`config.mk`:
```
export PLATFORM = asap7
export DESIGN_NAME = ce_serializer_flat
export DESIGN_NICKNAME = d
export VERILOG_FILES = /design/src/rtl/ce_serializer_if.sv /design/src/rtl/ce_serializer.sv /design/src/flat_wrapper.sv
export SDC_FILE = /design/constraint.sdc
export NUM_CORES = 1
export LEC_CHECK = 0
export BUFFER_PORTS_ARGS = -buffer_cell BUFx2_ASAP7_75t_R
export CORE_MARGIN = 1.5
export CORE_UTILIZATION = 40
export CORNER = WC
export CTS_BUF_LIST = BUFx8_ASAP7_75t_R
export CTS_CLUSTER_SIZE = 8
export DETAILED_ROUTE_END_ITERATION = 6
export PLACE_DENSITY = 0.64
export REMOVE_ABC_BUFFERS = 1
export SLEW_MARGIN = 10
export SYNTH_ARGS = -nofsm -noshare
export SYNTH_HDL_FRONTEND = slang
export SYNTH_SLANG_ARGS = --single-unit
export TNS_END_PERCENT = 10
```
`constraint.sdc`:
```
# times in ps, capacitances in fF
create_clock -name CLK -period 1030 [get_ports CLK]
set_input_delay 51.5 -clock CLK [delete_from_list [all_inputs] [get_ports CLK]]
set_output_delay 51.5 -clock CLK [all_outputs]
set_load 3 [all_outputs]
```
`src/rtl/ce_serializer_if.sv`:
```
// Word handshake between a producer and ce_serializer.
// The producer drives the word and its valid flag; the serializer answers with ready.
interface ce_serializer_if #(
  parameter int WIDTH = 32
) ();
  logic [WIDTH-1:0] DATA_IN;
  logic             DATA_VALID;
  logic             DATA_READY;

  modport master (
    output DATA_IN,
    output DATA_VALID,
    input  DATA_READY
  );

  modport slave (
    input  DATA_IN,
    input  DATA_VALID,
    output DATA_READY
  );
endinterface

```
`src/rtl/ce_serializer.sv`:
```
// Parallel-to-serial shifter paced by a one-CLK clock-enable pulse from the clock divider.
// One word per valid/ready handshake, one bit on SDO per CE period, framed by SFRAME.
module ce_serializer #(
  parameter int WIDTH      = 32,
  parameter bit MSB_FIRST  = 1'b1,
  parameter bit IDLE_LEVEL = 1'b0
) (
  input  logic               CLK,
  input  logic               RESET,
  input  logic               CE,
  ce_serializer_if.slave     dif,
  output logic               SDO,
  output logic               SFRAME,
  output logic               BIT_STROBE,
  output logic               DONE,
  output logic               BUSY
);

  localparam int                CNT_W    = $clog2(WIDTH);
  localparam logic [CNT_W-1:0]  CNT_LAST = CNT_W'(WIDTH - 1);
  localparam logic [CNT_W-1:0]  CNT_ZERO = {CNT_W{1'b0}};

  typedef enum logic [1:0] {
    ST_IDLE  = 2'd0,
    ST_ARMED = 2'd1,
    ST_SHIFT = 2'd2
  } state_t;

  state_t           state_r;
  state_t           state_nx_s;
  logic [WIDTH-1:0] shift_r;
  logic [WIDTH-1:0] shift_nx_s;
  logic [CNT_W-1:0] cnt_r;
  logic [CNT_W-1:0] cnt_nx_s;
  logic             sdo_r;
  logic             sdo_nx_s;
  logic             sframe_r;
  logic             sframe_nx_s;
  logic             strobe_r;
  logic             strobe_nx_s;
  logic             done_r;
  logic             done_nx_s;
  logic             accept_s;

  // The bit that leaves the shift register next, depending on shift order.
  function automatic logic head_bit(input logic [WIDTH-1:0] word);
    if (MSB_FIRST) begin
      return word[WIDTH-1];
    end else begin
      return word[0];
    end
  endfunction

  // Drop the bit just sent so the following one moves into the head position.
  function automatic logic [WIDTH-1:0] advance(input logic [WIDTH-1:0] word);
    if (MSB_FIRST) begin
      return {word[WIDTH-2:0], 1'b0};
    end else begin
      return {1'b0, word[WIDTH-1:1]};
    end
  endfunction

  assign accept_s       = dif.DATA_VALID & dif.DATA_READY;
  assign dif.DATA_READY = (state_r == ST_IDLE);
  assign BUSY           = (state_r == ST_ARMED) || (state_r == ST_SHIFT);
  assign SDO            = sdo_r;
  assign SFRAME         = sframe_r;
  assign BIT_STROBE     = strobe_r;
  assign DONE           = done_r;

  // State and datapath registers; reset drops any word in flight.
  always_ff @(posedge CLK or posedge RESET) begin
    if (RESET) begin
      state_r  <= ST_IDLE;
      shift_r  <= {WIDTH{1'b0}};
      cnt_r    <= CNT_ZERO;
      sdo_r    <= IDLE_LEVEL;
      sframe_r <= 1'b0;
      strobe_r <= 1'b0;
      done_r   <= 1'b0;
    end else begin
      state_r  <= state_nx_s;
      shift_r  <= shift_nx_s;
      cnt_r    <= cnt_nx_s;
      sdo_r    <= sdo_nx_s;
      sframe_r <= sframe_nx_s;
      strobe_r <= strobe_nx_s;
      done_r   <= done_nx_s;
    end
  end

  // Next-state logic: CE is only looked at once a word has been armed.
  always_comb begin
    state_nx_s = state_r;
    case (state_r)
      ST_IDLE: begin
        if (accept_s) begin
          state_nx_s = ST_ARMED;
        end else begin
          state_nx_s = ST_IDLE;
        end
      end
      ST_ARMED: begin
        if (CE) begin
          state_nx_s = ST_SHIFT;
        end else begin
          state_nx_s = ST_ARMED;
        end
      end
      ST_SHIFT: begin
        if (CE && (cnt_r == CNT_ZERO)) begin
          state_nx_s = ST_IDLE;
        end else begin
          state_nx_s = ST_SHIFT;
        end
      end
      default: begin
        state_nx_s = ST_IDLE;
      end
    endcase
  end

  // Output and datapath next values; strobe and done are single-cycle pulses.
  always_comb begin
    shift_nx_s  = shift_r;
    cnt_nx_s    = cnt_r;
    sdo_nx_s    = sdo_r;
    sframe_nx_s = sframe_r;
    strobe_nx_s = 1'b0;
    done_nx_s   = 1'b0;
    case (state_r)
      ST_IDLE: begin
        if (accept_s) begin
          shift_nx_s = dif.DATA_IN;
        end else begin
          shift_nx_s = shift_r;
        end
      end
      ST_ARMED: begin
        if (CE) begin
          sdo_nx_s    = head_bit(shift_r);
          shift_nx_s  = advance(shift_r);
          sframe_nx_s = 1'b1;
          strobe_nx_s = 1'b1;
          cnt_nx_s    = CNT_LAST;
        end else begin
          sframe_nx_s = sframe_r;
        end
      end
      ST_SHIFT: begin
        if (CE) begin
          // The counter reaching zero means the last bit has had its full period.
          if (cnt_r != CNT_ZERO) begin
            sdo_nx_s    = head_bit(shift_r);
            shift_nx_s  = advance(shift_r);
            strobe_nx_s = 1'b1;
            cnt_nx_s    = cnt_r - {{(CNT_W-1){1'b0}}, 1'b1};
          end else begin
            sdo_nx_s    = IDLE_LEVEL;
            sframe_nx_s = 1'b0;
            done_nx_s   = 1'b1;
          end
        end else begin
          sdo_nx_s = sdo_r;
        end
      end
      default: begin
        shift_nx_s  = {WIDTH{1'b0}};
        cnt_nx_s    = CNT_ZERO;
        sdo_nx_s    = IDLE_LEVEL;
        sframe_nx_s = 1'b0;
      end
    endcase
  end

endmodule
```
`src/flat_wrapper.sv`:
```
// flat-port wrapper written by rule: the top's interface ports become plain ports
module ce_serializer_flat 
#(
  parameter int WIDTH      = 32,
  parameter bit MSB_FIRST  = 1'b1,
  parameter bit IDLE_LEVEL = 1'b0
)
  (CLK, RESET, CE, SDO, SFRAME, BIT_STROBE, DONE, BUSY, dif_DATA_IN, dif_DATA_VALID, dif_DATA_READY);
  ce_serializer_if #(.WIDTH(WIDTH)) dif_i ();
  input  logic CLK;
  input  logic RESET;
  input  logic CE;
  output logic SDO;
  output logic SFRAME;
  output logic BIT_STROBE;
  output logic DONE;
  output logic BUSY;
  input wire logic [$bits(dif_i.DATA_IN)-1:0] dif_DATA_IN;
  input wire logic [$bits(dif_i.DATA_VALID)-1:0] dif_DATA_VALID;
  output wire logic [$bits(dif_i.DATA_READY)-1:0] dif_DATA_READY;
  assign dif_i.DATA_IN = dif_DATA_IN;
  assign dif_i.DATA_VALID = dif_DATA_VALID;
  assign dif_DATA_READY = dif_i.DATA_READY;
  ce_serializer #(.WIDTH(WIDTH), .MSB_FIRST(MSB_FIRST), .IDLE_LEVEL(IDLE_LEVEL)) u_core (.CLK(CLK), .RESET(RESET), .CE(CE), .dif(dif_i), .SDO(SDO), .SFRAME(SFRAME), .BIT_STROBE(BIT_STROBE), .DONE(DONE), .BUSY(BUSY));
endmodule
```
After elaboration in Yosys (flattened, before gate mapping)
Index checks and enable logic that the tools add are counted.

Memory bits (read-only): 0. Memories: 0. Logic and storage cells: 54. Bits in registers: 43. Bits of input ports: 36. Output and inout port bits: 6. Memory bits (writable): 0. Latch bits: 0.

Bitwise logic cells: 2. Muxes and demuxes: 28. Order comparisons: 0. Shifts and indexed selects: 0. Equal/unequal tests: 7. $add $sub $neg: 1. $mul: 0. Reductions and logical operators: 9. Div/mod/pow operators: 0.

Operators with widths (number): $mux 32 (4); $pmux 32 s3 (1); $mux 5 (3); $pmux 5 s3 (1); $mux 1 (13); $reduce_and 4->1 (3); $ne 2x2->1 const B (5); $pmux 1 s3 (2); $pmux 2 s3 (1); $logic_not 5->1 (1); $reduce_bool 5->1 (1); $sub 5x1->5 const B (1); $mux 2 (2); $reduce_and 3->1 (1); $eq 2x1->1 const B (1); $eq 2x2->1 const B (1); $logic_not 2->1 (1); $pmux 1 s2 (1); $and 1x1->1 (1); $logic_and 1x1->1 (1); $logic_or 1x1->1 (1); $not 1->1 (1).

Depth between registers and ports, before layout
Gate-level depths: netlist of run 1.

Depth after elaboration: 4. Depth in mapped cells: 6. Gate-level depth less buffers: 4.

Worst setup path after synthesis of run 1
No wires, ideal clock.

Path kind: flip-flop to flip-flop. Start: register u_core.cnt_r[2]. End: register u_core.shift_r[30]. Setup slack: 655.9 ps. Path buffers: 1. Cell stages (with the launch flop): 6. Arrival time: 337.8 ps. Period minus slack after synthesis: 374.1 ps. Library setup time: 36.4 ps. Required time: 993.6 ps. Path through: DFFASRHQNx1 > AND3x4 > OR3x1 > BUFx2 > AND5x1 > AOI21x1.

Cells in the longest elaborated chain, start to end: 3.

Ends and longest elaborated chain: start: declaration (RTL line ce_serializer.sv:33) `logic [CNT_W-1:0] cnt_r;`; start signal: assignment (RTL line ce_serializer.sv:84) `cnt_r <= cnt_nx_s;`; $reduce_bool 5->1 (RTL line ce_serializer.sv:153) `if (cnt_r != CNT_ZERO) begin`; $ne 2x2->1 (no source line); $reduce_and 4->1 (no source line); end signal: assignment (RTL line ce_serializer.sv:75) `shift_r <= {WIDTH{1'b0}};`; end signal: assignment (RTL line ce_serializer.sv:83) `shift_r <= shift_nx_s;`; end: declaration (RTL line ce_serializer.sv:31) `logic [WIDTH-1:0] shift_r;`.

Every way passes these cells. A chain may end at the register's enable or synchronous reset.

Final worst setup path of run 1
Start: register u_core.state_r[1]. End: output port BUSY.

Cells in the longest elaborated chain, start to end: 2. Elaborated cells between the ends (all ways): 3. Those cells by class: eq/ne: 2; reduce/logical: 1.

Ends and longest elaborated chain: start: declaration (RTL line ce_serializer.sv:29) `state_t state_r;`; start signal: assignment (RTL line ce_serializer.sv:82) `state_r <= state_nx_s;`; $eq 2x1->1 or $eq 2x2->1 (tied branches) (RTL line ce_serializer.sv:65) `assign BUSY = (state_r == ST_ARMED) || (state_r == ST_SHIFT);`; $logic_or 1x1->1 (*) (RTL line ce_serializer.sv:65); end: declaration (RTL line flat_wrapper.sv:17) `output logic BUSY;`.

Every way passes the cells marked *; elsewhere a longest branch is shown, timed or not.

==> reports/metrics.yaml, run 1 <==
routing:
  wl_m3_um: 356
  wl_m2_um: 305
  wl_m4_um: 55
  ant_nets: 0
  via_count: 2762
  routed_wl_um: 752
  drc: 0
  drt_iter0_markers: 58
  avgRoutedWirePerCell_um: 1.91
  avgViaCountPerCell: 7.01
  dr.pass1.iters: 3
floorplan:
  die-height_um: 12.6
  start_util: 0.409
  die_w_um: 12.6
  dieArea_um2: 160
  core_area_um2: 90.8
  rows: 35
  io_pins: 42
worst_setup_path:
  worstSetupPathType: "flop to primary output"
  r2r_start: "u_core.state_r[1]"
  crit_required_ps: 979
  startpoint_type: "flop"
  worstSetupEndpointType: "primary output"
  cp_max_fo: 32
  worstPathArrival_ps: 494
  r2r-end: "u_core.shift_r[4]"
  rrSetupSlack_ps: 495
  setup.worst_path.start: "u_core.state_r[1]"
  worstRegToRegCells: 4
  crit_end: "BUSY"
min_path:
  hp-class: "input pin to flop"
clock_network:
  max-clock-path-buffers: 2
  numCtsBuffers: 5
  cts_setup_buffers: 0
  tritoncts: "done"
  worstSkewPairLatency_ps: 69
  clock-sinks: 43
  cts.clk_slew.worst_paths_ps: 26
  root_buffer: "BUFx8"
  cts.htree.levels: 2
sta:
  min_period_ps: 545
  maxSlewViolCount: 0
  finalHoldViolCount: 0
  setup_viol: 0
  timing.slew.headroom: 0.214
  worstMarginPinSlew_ps: 251
  fin_tns_setup_ps: 0
  grt_setup_unrepaired: "false"
  fin_crit_sh: 0.530
  skew_ps: 4.20
  timing.fmax_ghz: 1.83
synthesis:
  synth_seq_cells: 43
  async_flop_share: 1.00
  syn_area_um2: 37.1
  avgSynthCellArea_um2: 0.146
  seq_area_frac_synth: 0.439
  yosysUniqueCellTypes: 31
  syn_inst: 255
  ys_warn_count: 1
  synthFlopType: "DFFASRHQNx1"
power:
  p_seq_frac: 0.332
  power_leakage_uw: 0.342
  power_density_mw_per_mm2: 5480
  combPwrFrac: 0.554
  max-vdd-ir-drop_mv: 2.27
  p_sw_frac: 0.414
  internal-power_uw: 138
  switchingPower_uw: 97.5
  clockPowerShare: 0.115
global_routing:
  grt_pass1_wl_mm: 1.24
  grt_use_total: 0.0574
  grt_pass1_vias: 2558
  grt.overflow.total: 0
  grt_max_degree: 34
finish:
  drive_above_1_share: 0.228
  insertedDiodeCount: 0
  layout.cells.most_common_list: "BUFx2 (45), DFFASRHQNx1 (43), TIEHIx1 (43)"
  regArea_um2: 16.3
  final_cells: 394
  nNetsFinal: 359
  final_common_cell: "BUFx2"
  multiInputGateArea_um2: 16.5
  synthToLayoutAreaGrowth_pct: 15.8
  postLayoutCoreUtil: 0.473
  fillCellCount: 478
outcome:
  outcome: "finished, final reports clean"
placement:
  dp_hpwl_um: 486
  gp_congestion: 0.511
  io_buffer_count: 41
  dp.cells: 385
job:
  cap_violations: 0
==> cell type report <==
type | count | area share
clock inverters | 3 | 0.00441
inverters | 42 | 0.0451
well taps | 70 | 0.0475
flip-flops and latches | 43 | 0.379
multi-input cells | 143 | 0.383
clock buffers | 5 | 0.0204
repair buffers | 45 | 0.0763
tie cells | 43 | 0.0438
==> critical path, stage by stage, from the launching register on <==
cell and delay (ps):
DFFASRHQNx1 186, XOR2x2 159, BUFx2 72
==> power by group through the flow <==
stage / combinational, µW / sequential [µW] / clock, µW
after floorplan: 111 / 77.3 / 0
after global placement: 129 / 78.8 / 0
after detailed placement: 130 / 78.9 / 0
after CTS: 131 / 78.2 / 27.4
after global routing: 138 / 79.5 / 28.6
final: 130 / 78.1 / 27.0
==> synth_stat cells, drive strengths merged, types with 2 or more instances <==
| library cell | n | area (µm²) |
|---|---|---|
| OR3 | 6 | 0.525 |
| BUF | 26 | 2.38 |
| AND2 | 2 | 0.233 |
| AOI21 | 16 | 1.87 |
| OAI22 | 2 | 0.292 |
| AND5 | 33 | 3.85 |
| AO22 | 20 | 2.62 |
| AO21 | 30 | 2.76 |
| AND3 | 5 | 0.554 |
| AND4 | 3 | 0.306 |
| NAND2 | 4 | 0.408 |
| DFFASRHQN | 43 | 16.3 |
| INV | 42 | 1.92 |
| OA21 | 2 | 0.204 |
| AOI22 | 14 | 2.04 |
==> layer usage <==
layer | up-vias | track usage | share of wire
M7 | - | 0 | 0
M2 | 1533 | 0.136 | 0.41
M5 | 0 | 0.0200 | 0.045
M6 | 0 | 0 | 0
M1 | 1031 | - | -
M4 | 30 | 0.0187 | 0.073
M3 | 168 | 0.107 | 0.47
==> registers in the layout, indices dropped and copies added (netlist names) <==
signal,count
u_core.SDO,1
u_core.shift_r,32
u_core.cnt_r,5
u_core.DONE,1
u_core.BIT_STROBE,1
u_core.SFRAME,1
u_core.state_r,2
==> cells by family after synthesis <==
logic type      share of synthesized area
buf+inv                             0.116
simple gates                        0.166
other cells                       0.00118
xor+xnor                          0.00432
fa+ha+maj                         0.00354
compound gates                      0.270
flops                               0.439
==> repair_timing <==
item,in CTS,in global routing
resized for setup,0,0
endpoints found under the hold margin,11,0
hold buffers,1,0
==> worst min-delay path by stage <==
stage | startpoint | end | slack [ps] | depth (start not counted)
2_1_floorplan | CE | u_core.DONE | 55 | 1
3_3_place_gp | RESET | u_core.shift_r[5] | 77 | 2
3_5_place_dp | RESET | u_core.shift_r[6] | 77 | 2
4_1_cts | dif_DATA_IN[26] | u_core.shift_r[26] | 12 | 3
5_1_grt | dif_DATA_IN[29] | u_core.shift_r[29] | 13 | 3
6_report | dif_DATA_IN[20] | u_core.shift_r[20] | 12 | 3
==> stage by stage <==
step	setup WS, ps	hold slack [ps]	total power (µW)	instance area (µm²)
finish	485	12.1	235	43.0
global route	470	13.0	246	43.0
CTS	486	12.4	236	43.0
detailed placement	500	77.3	209	41.8
global placement	503	77.2	208	41.8
floorplan	546	54.7	188	36.6
(Power assumes the default switching activity.)
==> inputs of run 2 (changes only) <==
==> constraint.sdc (replaced) <==
# times in ps, capacitances in fF
create_clock -name CLK -period 520 [get_ports CLK]
set_input_delay 26 -clock CLK [delete_from_list [all_inputs] [get_ports CLK]]
set_output_delay 26 -clock CLK [all_outputs]
set_load 3 [all_outputs]
==> reports/metrics.yaml, run 2 (synthesis results as in run 1) <==
outcome:
  outcome: "finished, final reports clean"
sta:
  timing.slew.headroom: 0.260
  setup_viol: 0
  worstMarginPinSlew_ps: 237
  fin_crit_sh: 0.906
  grt_setup_unrepaired: "false"
  maxSlewViolCount: 0
  finalHoldViolCount: 0
  skew_ps: 3.57
  setup_slack_ps: 48.9
  min_period_ps: 471
  timing.fmax_ghz: 2.12
  fin_tns_setup_ps: 0
finish:
  final_common_cell: "BUFx2"
  regArea_um2: 16.3
  insertedDiodeCount: 0
  largest_reg_flops: 32
  drive_above_1_share: 0.263
  nNetsFinal: 373
  synthToLayoutAreaGrowth_pct: 18.8
  fillCellCount: 483
  top_regs: "u_core.shift_r: 32 flops, u_core.cnt_r: 5 flops, u_core.state_r: 2 flops"
  multiInputGateArea_um2: 16.5
  layout.cells.most_common_list: "BUFx2 (55), DFFASRHQNx1 (43), TIEHIx1 (43)"
  stdcell_area_um2: 44.1
  postLayoutCoreUtil: 0.485
  regMostFlops: "u_core.shift_r"
routing:
  avgViaCountPerCell: 7.05
  dr.pass1.iters: 4
  wl_m2_um: 297
  avgRoutedWirePerCell_um: 1.93
  via_count: 2875
  wl_m3_um: 388
  drc: 0
  wl_m4_um: 69
  ant_nets: 0
  routed_wl_um: 789
  drt_iter0_markers: 129
worst_setup_path:
  startpoint_type: "flop"
  r2r_start: "u_core.state_r[0]"
  crit_required_ps: 494
  worstSetupPathType: "flop to primary output"
  setup.worst_path.start: "u_core.state_r[0]"
  worstRegToRegCells: 4
  cp_max_fo: 32
  worstPathArrival_ps: 445
  worstSetupEndpointType: "primary output"
global_routing:
  grt.overflow.total: 0
  grt_pass1_vias: 2641
  grt_use_total: 0.0602
  grt_max_degree: 34
  grt_pass1_wl_mm: 1.29
clock_network:
  worstSkewPairLatency_ps: 69
  numCtsBuffers: 5
  max-clock-path-buffers: 2
  cts.htree.levels: 2
  cts.clk_slew.worst_paths_ps: 25
  tritoncts: "done"
  clock-sinks: 43
  root_buffer: "BUFx8"
power:
  power_density_mw_per_mm2: 10800
  max-vdd-ir-drop_mv: 4.22
  switchingPower_uw: 198
  combPwrFrac: 0.566
  clockPowerShare: 0.116
  p_sw_frac: 0.417
  finalPower_uw: 474
  power_leakage_uw: 0.358
  internal-power_uw: 276
  p_seq_frac: 0.318
job:
  cap_violations: 0
placement:
  dpl_worst_slack_ps: 76.0
  io_buffer_count: 41
  dp_hpwl_um: 492
  gp_congestion: 0.500
  placed_area_um2: 42.1
min_path:
  worstHoldPathCells: 2
  worstHoldStart: "CE"
  hp-class: "input pin to flop"
floorplan:
  core_area_um2: 90.8
  dieArea_um2: 160
  die-height_um: 12.6
  rows: 35
  die_w_um: 12.6
  io_pins: 42
  start_util: 0.409
-- run 2: final cells by class --
| class | count | area share |
|---|---|---|
| sequential | 43 | 0.370 |
| clock buffer | 5 | 0.0198 |
| tap | 70 | 0.0463 |
| timing repair buffer | 59 | 0.0989 |
| clock inverter | 3 | 0.00529 |
| tie | 43 | 0.0427 |
| multi-input combinational | 143 | 0.373 |
| inverter | 42 | 0.0440 |
-- run 2: power by group through the flow --
| stage | Clock, µW | Combinational, µW | Sequential, µW |
|---|---|---|---|
| 2_1_floorplan | 0 | 219 | 153 |
| 3_3_place_gp | 0 | 264 | 152 |
| 3_5_place_dp | 0 | 266 | 152 |
| 4_1_cts | 56.6 | 268 | 151 |
| 5_1_grt | 59.0 | 282 | 153 |
| 6_report | 55.1 | 268 | 151 |
-- run 2: final timing paths --
path | slack [ps] | end
min in group asynchronous | 12 | u_core.state_r[0]
max | 49 | BUSY
max reg2reg | 63 | u_core.shift_r[5]
min reg2reg | 86 | u_core.SFRAME
max in group asynchronous | 368 | u_core.shift_r[31]
min | 6 | u_core.DONE
-- run 2: routing by layer --
metal / part of all wire / global-route usage / vias up
M2: 0.38 / 0.141 / 1574
M1: - / - / 1059
M7: 0 / 0 / -
M5: 0.042 / 0.0222 / 0
M4: 0.087 / 0.0182 / 33
M6: 0 / 0 / 0
M3: 0.49 / 0.113 / 209
-- run 2: repair_timing --
item | CTS | global route
gates resized for setup | 0 | 0
setup buffers | 0 | 0
hold buffers | 12 | 0
endpoints found under the hold margin | 12 | 0
-- run 2: critical path, stage by stage, from the launching register on --
cell and delay [ps]:
DFFASRHQNx1 147, XOR2x2 145, BUFx2 72
-- run 2: through the flow --
step,hold slack (ps),cells
floorplan,29.2,271
global placement,62.9,388
detailed placement,63.8,388
CTS,3.88,408
global route,5.59,408
finish,6.12,408
==> inputs of run 3 (changes only) <==
--- a/config.mk
+++ b/config.mk
@@ -5,6 +5,7 @@
 export SDC_FILE = /design/constraint.sdc
 export NUM_CORES = 1
 export LEC_CHECK = 0
+export ABC_AREA = 1
 export BUFFER_PORTS_ARGS = -buffer_cell BUFx2_ASAP7_75t_R
 export CORE_MARGIN = 1.5
 export CORE_UTILIZATION = 40
@@ -12,7 +13,7 @@
 export CTS_BUF_LIST = BUFx8_ASAP7_75t_R
 export CTS_CLUSTER_SIZE = 8
 export DETAILED_ROUTE_END_ITERATION = 6
-export PLACE_DENSITY = 0.64
+export PLACE_DENSITY = 0.66
 export REMOVE_ABC_BUFFERS = 1
 export SLEW_MARGIN = 10
 export SYNTH_ARGS = -nofsm -noshare
==> reports/metrics.yaml, run 3 <==
worst_setup_path:
  r2r-end: "u_core.shift_r[24]"
  crit_required_ps: 494
  r2r_start: "u_core.state_r[1]"
  cp_cell_sequence: "AND2x2 > BUFx5 > BUFx2"
  startpoint_type: "flop"
  worstPathArrival_ps: 415
  path_delay_family: "flip-flops"
  path_buf_inv: 2
  cp_max_fo: 33
  critPathMaxStageDelay_ps: 136
  worstRegToRegCells: 7
  worstSetupEndpointType: "primary output"
  worstSetupPathType: "flop to primary output"
  rrSetupSlack_ps: 80
  cp_slowest_cell: "DFFASRHQNx1"
power:
  finalPower_uw: 499
  internal-power_uw: 255
  clockPowerShare: 0.110
  p_seq_frac: 0.279
  max-vdd-ir-drop_mv: 3.13
  switchingPower_uw: 244
  p_sw_frac: 0.489
  power_leakage_uw: 0.407
  combPwrFrac: 0.611
  power_density_mw_per_mm2: 10500
placement:
  dp_hpwl_um: 491
  io_buffer_count: 41
  gp_congestion: 0.511
  dpl_worst_slack_ps: 79.5
synthesis:
  ys_warn_count: 1
  yosysMostFrequentCell: "OAI21x1"
  yosysUniqueCellTypes: 24
  synth_seq_cells: 43
  syn_inst: 257
  yosys.area.top_type_share: 0.433
  synth_common_cells: "OAI21x1 (78), INVx1 (50), DFFASRHQNx1 (43)"
  synthFlopType: "DFFASRHQNx1"
  async_flop_share: 1.00
  syn_area_um2: 37.7
  ys_top_cells_by_area: "DFFASRHQNx1 (43%), OAI21x1 (24%), AOI22x1 (12%)"
  synth.largest_area_cell: "DFFASRHQNx1"
  seq_area_frac_synth: 0.433
  avgSynthCellArea_um2: 0.147
sta:
  setup_slack_ps: 79.4
  fin_crit_sh: 0.847
  timing.fmax_ghz: 2.27
  maxSlewViolCount: 0
  fin_tns_setup_ps: 0
  grt_setup_unrepaired: "false"
  skew_ps: 3.43
  timing.slew.headroom: 0.204
  worstMarginPinSlew_ps: 255
  finalHoldViolCount: 0
  min_period_ps: 441
  setup_viol: 0
finish:
  final_common_cell: "OAI21x1"
  regMostFlops: "u_core.shift_r"
  drive_above_1_share: 0.284
  largest_reg_flops: 32
  insertedDiodeCount: 0
  nNetsFinal: 405
  top_regs: "u_core.shift_r: 32 flops, u_core.cnt_r: 5 flops, u_core.state_r: 2 flops"
  layout.cells.most_common_list: "OAI21x1 (78), BUFx2 (75), INVx1 (48)"
  synthToLayoutAreaGrowth_pct: 25.7
  fillCellCount: 530
min_path:
  worstHoldStart: "CE"
  worstHoldPathCells: 3
  hp-class: "input pin to flop"
  min_to: "u_core.state_r[1]"
routing:
  dr.pass1.iters: 3
  wl_m2_um: 268
  ant_nets: 0
  avgViaCountPerCell: 6.12
  routed_wl_um: 708
  wl_m4_um: 60
  wl_m3_um: 356
  drt_iter0_markers: 40
  avgRoutedWirePerCell_um: 1.61
  drc: 0
  via_count: 2692
clock_network:
  cts.htree.levels: 2
  clock-sinks: 43
  cts_setup_buffers: 0
  tritoncts: "done"
  root_buffer: "BUFx8"
  max-clock-path-buffers: 2
  worstSkewPairLatency_ps: 68
  cts.clk_slew.worst_paths_ps: 25
  numCtsBuffers: 5
floorplan:
  dieArea_um2: 161
  die-height_um: 12.7
  start_util: 0.412
  rows: 35
  core_area_um2: 91.3
  io_pins: 42
  die_w_um: 12.7
outcome:
  outcome: "finished, final reports clean"
global_routing:
  grt_use_total: 0.0552
  grt_pass1_wl_mm: 1.20
  grt_pass1_vias: 2645
  grt_max_degree: 38
  grt.overflow.total: 0
job:
  cap_violations: 0
run 3: logic make-up after synthesis:
kind of cell    synth area share
simple gates              0.0763
xor+xnor                 0.00465
compound gates             0.376
fa+ha+maj                0.00348
flops                      0.433
other cells              0.00116
buf+inv                    0.105
run 3: what timing repair did:
| action | 4_1_cts | 5_1_grt |
|---|---|---|
| resized for setup | 0 | 0 |
| hold buffers | 33 | 0 |
| hold endpoints to repair | 33 | 0 |
run 3: how the worst max path moves through the flow:
stage	start	endpoint	cells past startpoint
4_1_cts	u_core.state_r[0]	BUSY	4
2_1_floorplan	u_core.state_r[0]	u_core.shift_r[0]	5
3_5_place_dp	u_core.state_r[1]	u_core.shift_r[24]	7
6_report	u_core.state_r[0]	dif_DATA_READY	3
3_3_place_gp	u_core.state_r[1]	u_core.shift_r[5]	7
5_1_grt	u_core.state_r[1]	u_core.shift_r[24]	7
run 3: through the flow:
stage | hold slack, ps | util | area (µm²) | instances
3_3_place_gp | 61.8 | 0.480 | 43.8 | 399
3_5_place_dp | 62.5 | 0.480 | 43.8 | 399
2_1_floorplan | 33.3 | - | 37.8 | 280
4_1_cts | 10.2 | 0.518 | 47.3 | 440
5_1_grt | 10.8 | 0.518 | 47.3 | 440
6_report | 9.52 | 0.518 | 47.3 | 440
run 3: worst min-delay path: cells and delay by family:
family | cells | cell delay [ps]
compound gates | 1 | 32
buf+inv | 1 | 30
simple gates | 1 | 12
run 3: layout make-up:
cell class	count	area, µm²	area share
clock buffer	5	0.875	0.0185
clock inverter	3	0.233	0.00493
inverter	52	2.33	0.0493
multi-input combinational	142	17.4	0.367
sequential	43	16.3	0.344
tap	70	2.04	0.0431
tie	43	1.88	0.0397
timing repair buffer	82	6.31	0.133
run 3: metal layers:
layer | GRT usage | vias up | share of wire
M3 | 0.114 | 108 | 0.50
M7 | 0 | - | 0
M4 | 0.0197 | 24 | 0.085
M6 | 0 | 0 | 0
M2 | 0.121 | 1533 | 0.38
M1 | - | 1027 | -
M5 | 0.0145 | 0 | 0.032
run 3: power groups by stage:
stage | Combinational (µW) | Clock [µW] | Sequential, µW
2_1_floorplan | 258 | 0 | 139
3_3_place_gp | 301 | 0 | 141
3_5_place_dp | 303 | 0 | 141
4_1_cts | 307 | 56.1 | 139
5_1_grt | 323 | 58.4 | 141
6_report | 305 | 54.9 | 139
